[src/rtl/riscv_cache_writeback.sv]
// riscv_cache_writeback
//
// Write-back (evict) engine for the data cache. It takes one dirty line from the
// cache memory's evict buffer and sends it to the BIU as one write burst, one
// XLEN-bit beat per data acknowledge. Beats go out in linear order from the
// block-aligned base address. There is no critical-word-first ordering.
//
// Parameters
//   XLEN        data-beat width in bits (BIU data width)
//   PLEN        physical address width in bits
//   BLOCK_SIZE  cache block size in bytes; BEATS = 8*BLOCK_SIZE/XLEN (1,4,8,16)
//
// Ports
//   clk_i, rst_ni   clock, asynchronous active-low reset
//   evict_req_i     a line is presented on evict_adr_i/evict_q_i, held until evict_ack_o
//   evict_adr_i     line address; offset bits are ignored
//   evict_q_i       line data; bits [XLEN-1:0] hold the lowest address
//   evict_ack_o     1-cycle pulse: line captured, evict buffer may be reused
//   busy_o          a captured line is waiting for or in transit to the BIU
//   done_o          1-cycle pulse: final beat acknowledged by the BIU
//   err_o           1-cycle pulse: BIU error, burst aborted and line dropped
//   biu_stb_o       BIU request strobe (address phase)
//   biu_stb_ack_i   BIU accepted the request
//   biu_d_ack_i     BIU accepted the current data beat
//   biu_err_i       BIU error response
//   biu_adri_o      burst start address, block aligned
//   biu_we_o        write enable, high with biu_stb_o
//   biu_size_o      transfer size code (word / dword)
//   biu_type_o      burst type code (SINGLE / INCR4 / INCR8 / INCR16)
//   biu_d_o         current write beat
module riscv_cache_writeback #(
  parameter int XLEN       = 32,
  parameter int PLEN       = XLEN,
  parameter int BLOCK_SIZE = XLEN
) (
  input  logic                    clk_i,
  input  logic                    rst_ni,

  input  logic                    evict_req_i,
  input  logic [PLEN-1:0]         evict_adr_i,
  input  logic [8*BLOCK_SIZE-1:0] evict_q_i,
  output logic                    evict_ack_o,

  output logic                    busy_o,
  output logic                    done_o,
  output logic                    err_o,

  output logic                    biu_stb_o,
  input  logic                    biu_stb_ack_i,
  input  logic                    biu_d_ack_i,
  input  logic                    biu_err_i,
  output logic [PLEN-1:0]         biu_adri_o,
  output logic                    biu_we_o,
  output logic [2:0]              biu_size_o,
  output logic [2:0]              biu_type_o,
  output logic [XLEN-1:0]         biu_d_o
);

  localparam int BLK_BITS = 8 * BLOCK_SIZE;
  localparam int BEATS    = BLK_BITS / XLEN;
  localparam int CNT_BITS = (BEATS > 1) ? $clog2(BEATS) : 1;

  localparam logic [CNT_BITS-1:0] LAST_BEAT   = CNT_BITS'(BEATS - 1);
  localparam logic [PLEN-1:0]     OFFSET_MASK = PLEN'(BLOCK_SIZE - 1);

  localparam logic [2:0] SIZE_CODE = (XLEN == 64) ? 3'b011 : 3'b010;
  localparam logic [2:0] TYPE_CODE = (BEATS == 16) ? 3'b100 :
                                     (BEATS == 8)  ? 3'b011 :
                                     (BEATS == 4)  ? 3'b010 : 3'b000;

  typedef enum logic [1:0] {
    IDLE,
    REQ,
    DATA
  } state_t;

  state_t              state_q, state_d;
  logic [CNT_BITS-1:0] cnt_q, cnt_d;
  logic [PLEN-1:0]     adr_q;
  logic [XLEN-1:0]     beat_q [BEATS];
  logic                capture;

  // Next-state and handshake logic.
  // The BIU error has priority over every acknowledge. A d_ack in REQ counts only
  // when it arrives together with stb_ack. The counter advances only while it is
  // below the last beat, so it cannot wrap inside a burst.
  // evict_ack_o is gated with rst_ni so that it stays low during reset even when
  // a request is already pending.
  always_comb begin
    state_d     = state_q;
    cnt_d       = cnt_q;
    capture     = 1'b0;
    evict_ack_o = 1'b0;
    done_o      = 1'b0;
    err_o       = 1'b0;
    biu_stb_o   = 1'b0;

    unique case (state_q)
      IDLE: begin
        if (evict_req_i && rst_ni) begin
          capture     = 1'b1;
          evict_ack_o = 1'b1;
          cnt_d       = '0;
          state_d     = REQ;
        end
      end

      REQ: begin
        biu_stb_o = 1'b1;
        if (biu_err_i) begin
          err_o   = 1'b1;
          cnt_d   = '0;
          state_d = IDLE;
        end else if (biu_stb_ack_i) begin
          if (biu_d_ack_i) begin
            if (BEATS == 1) begin
              done_o  = 1'b1;
              cnt_d   = '0;
              state_d = IDLE;
            end else begin
              cnt_d   = cnt_q + 1'b1;
              state_d = DATA;
            end
          end else begin
            state_d = DATA;
          end
        end
      end

      DATA: begin
        if (biu_err_i) begin
          err_o   = 1'b1;
          cnt_d   = '0;
          state_d = IDLE;
        end else if (biu_d_ack_i) begin
          if (cnt_q == LAST_BEAT) begin
            done_o  = 1'b1;
            cnt_d   = '0;
            state_d = IDLE;
          end else begin
            cnt_d = cnt_q + 1'b1;
          end
        end
      end

      default: begin
        cnt_d   = '0;
        state_d = IDLE;
      end
    endcase
  end

  always_ff @(posedge clk_i or negedge rst_ni) begin
    if (!rst_ni) begin
      state_q <= IDLE;
      cnt_q   <= '0;
    end else begin
      state_q <= state_d;
      cnt_q   <= cnt_d;
    end
  end

  // Line capture. The offset bits are cleared here so that the address is aligned
  // for the whole burst.
  always_ff @(posedge clk_i or negedge rst_ni) begin
    if (!rst_ni) begin
      adr_q <= '0;
      for (int i = 0; i < BEATS; i++) begin
        beat_q[i] <= '0;
      end
    end else if (capture) begin
      adr_q <= evict_adr_i & ~OFFSET_MASK;
      for (int i = 0; i < BEATS; i++) begin
        beat_q[i] <= evict_q_i[i*XLEN +: XLEN];
      end
    end
  end

  assign busy_o     = (state_q != IDLE);
  assign biu_we_o   = biu_stb_o;
  assign biu_adri_o = adr_q;
  assign biu_size_o = busy_o ? SIZE_CODE : 3'b000;
  assign biu_type_o = busy_o ? TYPE_CODE : 3'b000;

  // cnt_q is 0 in REQ, so beat 0 is presented during the address phase.
  if (BEATS == 1) begin : g_single
    assign biu_d_o = beat_q[0];
  end else begin : g_multi
    assign biu_d_o = beat_q[cnt_q];
  end

endmodule

[config.mk]
export PLATFORM = ihp-sg13g2
export DESIGN_NAME = riscv_cache_writeback
export DESIGN_NICKNAME = d
export VERILOG_FILES = /design/src/rtl/riscv_cache_writeback.sv
export SDC_FILE = /design/constraint.sdc
export NUM_CORES = 1
export LEC_CHECK = 0
export ABC_AREA = 1
export BUFFER_PORTS_ARGS = -buffer_cell sg13g2_buf_2
export CAP_MARGIN = 0
export CORE_ASPECT_RATIO = 0.75
export CORE_MARGIN = 20
export CORE_UTILIZATION = 40
export CTS_BUF_LIST = sg13g2_buf_16
export CTS_CLUSTER_DIAMETER = 150
export DETAILED_ROUTE_END_ITERATION = 8
export MAX_ROUTING_LAYER = Metal4
export SYNTH_ARGS = -nofsm -noshare
export SYNTH_HDL_FRONTEND = slang
export SYNTH_SLANG_ARGS = --single-unit
[constraint.sdc]
create_clock -name clk_i -period 1.5 [get_ports clk_i]
set_input_delay 0.3 -clock clk_i [delete_from_list [all_inputs] [get_ports clk_i]]
set_output_delay 0.3 -clock clk_i [all_outputs]
set_load 0.02 [all_outputs]
== Word level (Yosys, flattened, before mapping) ==
Index checks and enable logic that the tools add are counted.
Word-level totals
  logic and storage cells: 57
  flip-flop bits (word level): 288
Operators by class
  reduce and logical (&&, ||, !) cells: 6
  bitwise logic cells: 1
  $lt $le $gt $ge: 1
  $add $sub $neg: 1
  eq/ne operators: 8
  muxes and demuxes: 29
Operator list (count)
  32-bit binary-select mux with 3-bit select: 1
  32-bit 2-to-1 mux: 2
  3-bit 2-to-1 mux: 7
  2-bit 2-to-1 mux: 8
  3-bit inequality test, second input constant: 4
  1-bit 2-to-1 mux: 9
  3-bit case mux with 3 select lines: 1
  4-bit AND reduction: 2
  2-bit case mux with 3 select lines: 1
  4-bit >= comparator, second input constant: 1
  3-bit NOT with 4-bit output: 1
  3-bit by 1-bit adder with 3-bit output, second input constant: 1
  3-bit == test, second input constant: 1
  2-bit by 1-bit == test with 1-bit output, second input constant: 1
  2-bit == test, second input constant: 1
  2-bit zero test: 1
  2-bit inequality test, second input constant: 1
  2-bit nonzero test: 1
  2-bit OR reduction: 1
  1-bit logical AND: 1

== Logic depth before layout (Yosys ltp) ==
Gate-level depths: netlist of run 1.
  depth in word-level cells: 5
  mapped depth: 9
  gate-level depth less buffers: 8

== Worst setup path after synthesis of run 1 ==
Ideal clock, no wire load.
  path type: reg2out
  start point: register cnt_q[1]
  end point: output biu_d_o[22]
  setup slack: 0.380 ns
  path buffers: 3
  data arrival time: 0.820 ns
  stages on the path, launching flop included: 10
  cell sequence: dfrbpq_1 -> buf_8 -> inv_4 -> nor2_2 -> buf_4 -> buf_8 -> a21oi_1 -> o21ai_1 -> nor2_1 -> nor2_1
Between the ends
  longest elaborated chain between the ends: 4
RTL lines
  start, declared: line 78  | logic [CNT_BITS-1:0] cnt_q, cnt_d;
  start signal, assigned: line 159  | cnt_q <= cnt_d;
  3-bit NOT with 4-bit output (not written as such): line 189  | assign biu_d_o = beat_q[cnt_q];
  32-bit binary-select mux with 3-bit select: line 189
  32-bit 2-to-1 mux (not written as such) (2 in a row): line 189
  end, declared: line 56  | output logic [XLEN-1:0] biu_d_o
Every way passes these cells. The select of a mux whose other input is x is not followed.

== Worst setup path in the final report of run 1 ==
  start point: register cnt_q[0]
  end point: output biu_d_o[31]
Same word-level chain as after synthesis.

==> reports/metrics.yaml, run 1 <==
cells_and_area:
  multi_input_area_mm2: 0.00944
  layout.nets: 2065
  final_cell_mix: "392 x buf_2, 285 x dfrbpq_1, 235 x mux2_1"
  n_fill_cell: 3320
  final_core_util_pct: 53.6
  register_area_mm2: 0.0141
  syn2layout_area_growth_pct: 30.3
  layout-drive-gt1-share_pct: 36.1
  insertedDiodeCount: 0
  stdcell_area_mm2: 0.0329
  final_common_cell: "buf_2"
power:
  power.density_mw_per_mm2: 1060
  p_leak_nw: 2050
  finalPower_w: 0.0347
  irDropWorstVdd_mv: 15.6
critical_path:
  crit_path_end_kind: "output port"
  slowest_stage: "dfrbpq_2"
  timing.critical_path.required_ps: 1200
  critPathBufInv: 7
  arrival_ps: 1340
  start_kind: "register"
  cp_top_family: "buffers and inverters"
  crit_type: "register to output port"
  cp_cell_sequence: "buf_8 > nand2_2 > buf_8 > inv_16 > buf_16 > buf_16 > buf_1 > a21o_1 > nor3_2 > nor2_2 > buf_2"
  cpPeakStageDelay_ps: 190
  cp_max_fo: 5
timing:
  relSlewSlack_pct: 90.2
  holdWs_ps: 201
  fanout_violations: 0
  report.final.slew_viol_count: 0
  finalSetupViolCount: 32
  rsz0062_at_grt: "true"
  fin_skew_ps: 7.42
  hold_viol: 0
  finalCriticalPeriod_ps: 1640
  fmax_mhz: 609
  tightest_slew_ps: 245
  final.period_utilization_pct: 109
  timing.final.ws_setup_ps: -141
clock_network:
  clock_path_buffers: 3
  clk_latency_ps: 270
  cts_tree: "done"
  htreeDepth: 3
  numCtsBuffers: 45
  root_buffer: "buf_16"
  path_clk_slew_ps: 30
  cts.sink_count: 288
  cts_hold_buf: 0
yosys:
  ys_seq_elements: 288
  avgSynthCellArea_um2: 20.9
  syn_area_mm2: 0.0252
  ys_warn_count: 1
  synth_ff_type: "dfrbpq_1"
  ys_seq_area_share_pct: 56.0
  syn-instance-count: 1205
  synthDistinctLibCells: 26
floorplan:
  core_mm2: 0.0613
  die_y_um: 257
  rows: 56
  ios: 370
  num_tap_cells: 0
  die_x_um: 330
  die-area_mm2: 0.0849
  start_util_pct: 41.1
global_routing:
  overflow: 0
  grt_pass1_wl_um: 89100
  grt_pass1_vias: 11500
  antenna_found_initial: 0
  grt_usage_pct: 12.9
  grt_max_degree: 9
place:
  gp_congestion: 0.722
  place_area_mm2: 0.0289
  port_buffers: 356
  dp_hpwl_um: 50000
detailed_routing:
  wl_per_cell_um: 35.2
  drc: 0
  metal4WireLength_um: 685
  viasPerCell: 5.79
  wl_metal2_um: 31500
  num_vias: 10300
  antenna_left: 0
  drt_wl_total_um: 62400
  drt_first_iter_violations: 430
  wl_metal3_um: 30200
  first_pass_iters: 4
status:
  status: "finished, violations left"
  violations: "negative setup slack"
run:
  cap_violations: 0
hold_path:
  min_path_type: "input port to register"
final timing paths:
path	start	end	slack, ps	cells after the start
min reg2reg	beat_q[72]$_DFFE_PN0P_	beat_q[72]$_DFFE_PN0P_	300	2
max in group asynchronous	rst_ni	beat_q[20]$_DFFE_PN0P_	430	5
max reg2reg	state_q[0]$_DFFE_PN0P_	biu_adri_o[12]$_DFFE_PN0P_	200	9
min	evict_q_i[170]	beat_q[74]$_DFFE_PN0P_	200	3
min in group asynchronous	rst_ni	beat_q[122]$_DFFE_PN0P_	450	3
max	cnt_q[0]$_DFFE_PN0P_	biu_d_o[31]	-140	11
per-stage QoR:
step                      setup TNS, ps  instances  setup slack (ps)
after global routing              -5780       1773              -244
after global placement           -19040       1695              -188
after floorplan                       0       1212               380
final                             -1780       1773              -141
after CTS                         -3470       1758              -130
after detailed placement         -11050       1696              -136
final cells by class:
class	instances	area share [%]
timing repair buffer	602	20.2
multi-input combinational	768	28.7
sequential	288	43.0
clock buffer	49	6.76
inverter	58	1.14
tie	8	0.177
per-layer routing:
metal	share of wire (%)	vias up	GRT usage, %
Metal1	-	5437	-
Metal3	48	110	16.7
Metal4	1.1	0	0
Metal5	0	-	-
Metal2	50	4710	21.1
worst reg2reg max path, stage delays in order (launching register included):
cell	delay (ps)
dfrbpq_1	200
nor2_2	100
inv_4	50
nor2_2	90
buf_1	120
buf_8	100
buf_8	100
buf_8	90
buf_1	130
mux2_1	190
where the power goes:
part	internal, W	total [W]	switching, W
logic	0.00584	0.0108	0.00491
registers	0.0156	0.0168	0.00122
clock network	0.00475	0.00711	0.00236
total	0.0262	0.0347	0.00849
Yosys cell counts, types with 20 or more instances:
cell,instances,share of area (%)
buf_8,20,1.9
inv_1,52,1.1
buf_16,20,3.6
nand3_1,27,0.97
o21ai_1,93,3.3
nor2_1,82,2.4
buf_2,21,0.76
dfrbpq_1,288,56
nand2_1,117,3.4
a21o_1,33,1.7
nor2b_1,47,1.7
nor3_1,60,2.2
a21oi_1,46,1.7
mux2_1,235,17
registers in the layout, summed over array words and instances, names as in the netlist:
register,flops
beat_q,256
biu_adri_o,27
cnt_q,3
state_q,2
kinds of logic after synthesis:
| logic type | synth area share [%] |
|---|---|
| AOI/OAI and AO/OA | 6.75 |
| muxes | 16.9 |
| DFF | 56.0 |
| buffers and inverters | 8.74 |
| and+or+nand+nor | 11.5 |
| xor gates and xnor gates | 0.0576 |
| other | 0.0288 |
timing repair:
| item | 4_1_cts | 5_1_grt |
|---|---|---|
| endpoints found under the setup margin | 34 | 34 |
| pin swaps | 41 | 22 |
| setup buffers | 15 | 15 |
| gates resized for setup | 144 | 73 |
| endpoints found under the hold margin | 0 | 0 |
No activity file was read; power rests on OpenSTA's default activity.
==> run 2: changes to the inputs <==
Settings changed: CORE_ASPECT_RATIO 0.75 to 1.4.
==> reports/metrics.yaml, run 2 (synthesis results as in run 1) <==
global_routing:
  top_usage_layer: "Metal2"
  grt_usage_pct: 13.0
  grt_pass1_wl_um: 88200
  grt_pass1_vias: 11200
  grt_max_degree: 9
  overflow: 0
  use_metal2_pct: 24.2
  use_metal3_pct: 14.2
  antenna_found_initial: 1
  metal4_usage_pct: 0.0876
timing:
  hold_viol: 0
  finalCriticalPeriod_ps: 1580
  relSlewSlack_pct: 89.8
  timing.final.ws_setup_ps: -83.8
  tightest_slew_ps: 256
  fanout_violations: 0
  fmax_mhz: 631
  rsz0062_at_grt: "true"
  fin_skew_ps: 4.33
  report.final.slew_viol_count: 0
  finalSetupViolCount: 31
  final.period_utilization_pct: 106
detailed_routing:
  drc: 0
  wl_per_cell_um: 35.1
  drt_wl_total_um: 61600
  drt_first_iter_violations: 544
  first_pass_iters: 4
  num_vias: 10400
  viasPerCell: 5.91
  antenna_left: 0
place:
  gp_congestion: 0.712
  dp_hpwl_um: 49800
  port_buffers: 356
cells_and_area:
  regMostFlops: "beat_q"
  final_core_util_pct: 52.9
  largest_reg_flops: 256
  layout.nets: 2046
  layout-drive-gt1-share_pct: 35.3
  insertedDiodeCount: 0
  final_common_cell: "buf_2"
  final_cell_mix: "384 x buf_2, 285 x dfrbpq_1, 235 x mux2_1"
  syn2layout_area_growth_pct: 29.3
critical_path:
  cp_top_family: "buffers and inverters"
  crit_path_end_kind: "output port"
  slowest_stage: "dfrbpq_2"
  arrival_ps: 1280
  crit_type: "register to output port"
  cpPeakStageDelay_ps: 220
  cp_max_fo: 7
  cp_cell_sequence: "buf_8 > nand2_2 > buf_8 > buf_16 > buf_16 > o21ai_1 > nor2_1 > nor2_1 > buf_2"
  timing.critical_path.required_ps: 1200
  r2r-start: "state_q[1]$_DFFE_PN0P_"
  startpoint: "cnt_q[0]$_DFFE_PN0P_"
  start_kind: "register"
  critPathBufInv: 5
power:
  p_leak_nw: 2100
  finalPower_w: 0.0346
  clkPwrFrac_pct: 20.4
  irDropWorstVdd_mv: 10.4
  p_sw_w: 0.00837
  seq_power_share_pct: 48.6
  combPwrFrac_pct: 31.0
  switching_share_pct: 24.2
  internal-power_w: 0.0262
  power.density_mw_per_mm2: 1060
floorplan:
  die-area_mm2: 0.0850
  die_y_um: 337
  ios: 370
  start_util_pct: 40.9
  num_tap_cells: 0
  core_mm2: 0.0616
  die_x_um: 252
  rows: 77
status:
  status: "finished, violations left"
  violations: "negative setup slack"
hold_path:
  min_path_type: "input port to register"
  hp-start: "evict_q_i[56]"
clock_network:
  clock_path_buffers: 3
  cts_tree: "done"
  path_clk_slew_ps: 20
  numCtsBuffers: 45
  cts.sink_count: 288
  cts_hold_buf: 0
  root_buffer: "buf_16"
  htreeDepth: 3
  clk_latency_ps: 270
run:
  cap_violations: 0
[run 2: cell count changes in the layout (fill, tap and decap cells not counted), sizes merged]
| cell | delta |
|---|---|
| buf | -19 |
[run 2: power by group through the flow]
stage          Sequential, W  Clock (W)  Combinational (W)
2_1_floorplan         0.0166          0            0.00622
3_3_place_gp          0.0168          0            0.00910
3_5_place_dp          0.0169          0            0.00919
4_1_cts               0.0168    0.00712             0.0102
5_1_grt               0.0171    0.00735             0.0116
6_report              0.0168    0.00707             0.0107
[run 2: per-stage QoR]
step | setup TNS (ps) | std cells | hold WS [ps] | area [um2] | setup slack [ps]
6_report | -1370 | 1754 | 197 | 32600 | -83.8
5_1_grt | -5220 | 1754 | 149 | 32600 | -217
4_1_cts | -3410 | 1751 | 136 | 32100 | -131
3_5_place_dp | -1250 | 1687 | 293 | 28800 | -124
3_3_place_gp | 0 | 1685 | 291 | 28800 | 3.06
2_1_floorplan | 0 | 1212 | 279 | 25300 | 380
[run 2: per-layer routing]
| layer | part of all wire, % | wire length [um] |
|---|---|---|
| Metal2 | 54 | 33400 |
| Metal3 | 43 | 26400 |
| Metal4 | 3.0 | 1850 |
| Metal5 | 0 | 0 |
[run 2: what timing repair did]
action,CTS,global route
pin swaps,37,44
setup buffers,15,4
resized for setup,131,66
endpoints found under the setup margin,34,33
[run 2: worst register-to-register path, stage delays in order, from the launching register on]
cell and delay, ps:
dfrbpq_1 210, nor2_2 80, inv_2 70, nor2_2 110
buf_8 110, buf_8 100, buf_8 100, buf_4 100
buf_1 170, buf_1 110, nand2_1 50, o21ai_1 40
[run 2: worst paths after layout]
| kind | to | slack (ps) | cells past startpoint |
|---|---|---|---|
| max reg2reg | beat_q[2]$_DFFE_PN0P_ | 130 | 11 |
| min in group asynchronous | beat_q[56]$_DFFE_PN0P_ | 560 | 3 |
| min | beat_q[216]$_DFFE_PN0P_ | 200 | 3 |
| min reg2reg | beat_q[194]$_DFFE_PN0P_ | 300 | 2 |
| max | biu_d_o[5] | -80 | 9 |
| max in group asynchronous | biu_adri_o[10]$_DFFE_PN0P_ | 360 | 5 |
[run 2: layout make-up]
type                            instances  area (um2)
Inverter                               58         352
Timing Repair Buffer                  583        6550
Tie cell                                8        58.1
Clock buffer                           49        2220
Fill cell                            3313       29000
Multi-Input combinational cell        768        9300
Sequential cell                       288       14100
==> run 3: changes to the inputs <==
--- a/config.mk
+++ b/config.mk
@@ -16,4 +16,5 @@
 export DETAILED_ROUTE_END_ITERATION = 8
 export MAX_ROUTING_LAYER = Metal4
+export PLACE_DENSITY = 0.63
 export SYNTH_ARGS = -nofsm -noshare
 export SYNTH_HDL_FRONTEND = slang
==> constraint.sdc (replaced) <==
create_clock -name clk_i -period 1.5 [get_ports clk_i]
set_input_delay 0 -clock clk_i [delete_from_list [all_inputs] [get_ports clk_i]]
set_output_delay 0 -clock clk_i [all_outputs]
set_load 0.02 [all_outputs]
==> reports/metrics.yaml, run 3 (synthesis results as in run 1) <==
floorplan:
  core_mm2: 0.0616
  rows: 77
  die_y_um: 337
  die_x_um: 252
  ios: 370
  start_util_pct: 40.9
  num_tap_cells: 0
  die-area_mm2: 0.0850
global_routing:
  overflow: 0
  grt_pass1_vias: 12400
  grt_usage_pct: 14.2
  grt_pass1_wl_um: 97900
  grt_max_degree: 9
  antenna_found_initial: 2
place:
  place_inst: 1667
  port_buffers: 356
  dp_hpwl_um: 50000
  gp_congestion: 0.707
  place_ws_ps: 165
timing:
  fmax_mhz: 726
  fin_skew_ps: 5.48
  finalCriticalPeriod_ps: 1380
  hold_viol: 0
  fanout_violations: 0
  report.final.slew_viol_count: 0
  relSlewSlack_pct: 88.0
  tightest_slew_ps: 302
  finalSetupViolCount: 0
  setup_tns_ps: 0
  rsz0062_at_grt: "false"
  final.period_utilization_pct: 91.8
  timing.final.ws_setup_ps: 123
detailed_routing:
  antenna_left: 0
  num_vias: 11700
  first_pass_iters: 4
  viasPerCell: 5.85
  drt_wl_total_um: 67700
  drt_first_iter_violations: 689
  wl_per_cell_um: 33.8
  drc: 0
cells_and_area:
  fin_cells: 2006
  regMostFlops: "beat_q"
  syn2layout_area_growth_pct: 40.3
  layout.nets: 2297
  layout-drive-gt1-share_pct: 25.2
  final_common_cell: "buf_2"
  largest_reg_flops: 256
  final_cell_mix: "400 x buf_2, 285 x dfrbpq_1, 284 x dlygate4sd3_1"
critical_path:
  timing.critical_path.required_ps: 1640
  crit_type: "register to register"
  cp_max_fo: 8
  arrival_ps: 1520
  ff2ff_setup_slack_ps: 120
  start_kind: "register"
  crit_path_end_kind: "register"
power:
  power.density_mw_per_mm2: 947
  irDropWorstVdd_mv: 13.3
  switching_share_pct: 24.5
  p_leak_nw: 1990
  p_sw_w: 0.00820
  internal-power_w: 0.0253
  seq_power_share_pct: 50.3
  clkPwrFrac_pct: 21.2
  combPwrFrac_pct: 28.5
run:
  cap_violations: 0
status:
  status: "finished clean"
hold_path:
  min_path_type: "input port to register"
clock_network:
  cts.sink_count: 288
  numCtsBuffers: 45
  root_buffer: "buf_16"
  htreeDepth: 3
  clock_path_buffers: 3
  path_clk_slew_ps: 20
  clk_latency_ps: 270
  cts_tree: "done"
run 3: power groups by stage:
| stage | sequential, W | clock [W] | combinational, W |
|---|---|---|---|
| after floorplan | 0.0166 | 0 | 0.00622 |
| after global placement | 0.0169 | 0 | 0.00875 |
| after detailed placement | 0.0169 | 0 | 0.00883 |
| after CTS | 0.0168 | 0.00715 | 0.00938 |
| after global routing | 0.0171 | 0.00740 | 0.0104 |
| final | 0.0169 | 0.00710 | 0.00955 |
run 3: path summary, 6_finish.rpt:
kind	start	depth (start not counted)	end
setup / recovery	state_q[1]$_DFFE_PN0P_	8	beat_q[165]$_DFFE_PN0P_
hold / removal	evict_req_i	5	state_q[0]$_DFFE_PN0P_
setup reg to reg	state_q[1]$_DFFE_PN0P_	8	beat_q[165]$_DFFE_PN0P_
hold reg to reg	beat_q[2]$_DFFE_PN0P_	2	beat_q[2]$_DFFE_PN0P_
max in group asynchronous	rst_ni	6	beat_q[25]$_DFFE_PN0P_
min in group asynchronous	rst_ni	2	biu_adri_o[17]$_DFFE_PN0P_
run 3: cell type report:
class,instances,area (um2)
timing repair buffer,834,9680
multi-input combinational,768,8960
fill,3027,26200
sequential,288,14100
inverter,58,337
tie,8,58.1
antenna,1,5.44
clock buffer,49,2220
run 3: timing repair:
action                                  in CTS  in global routing
endpoints found under the hold margin      284                  0
endpoints found under the setup margin      24                 33
pin swaps                                    0                  4
setup buffers                                1                  5
resized for setup                           11                 46
hold buffers                               284                  0
run 3: metal layers:
| layer | wire length, um | track usage (%) |
|---|---|---|
| Metal5 | 0 | - |
| Metal4 | 3220 | 0.500 |
| Metal3 | 27400 | 14.7 |
| Metal2 | 37100 | 27.4 |
run 3: metrics by stage:
stage | area (um2) | hold WS [ps] | utilization, % | power (W)
floorplan | 25300 | 97.0 | - | 0.0229
global placement | 28200 | 168 | 45.8 | 0.0256
detailed placement | 28200 | 169 | 45.8 | 0.0257
CTS | 35100 | 4.37 | 57.0 | 0.0334
global route | 35400 | 26.0 | 57.4 | 0.0350
finish | 35400 | 45.4 | 57.4 | 0.0335
run 3: worst max-delay path, cell delays in order (launching register included):
cell and delay, ps:
dfrbpq_1 210, nor2_2 80, inv_2 70, nor2_2 130, buf_1 120, buf_8 100
buf_4 120, buf_1 210, mux2_1 220
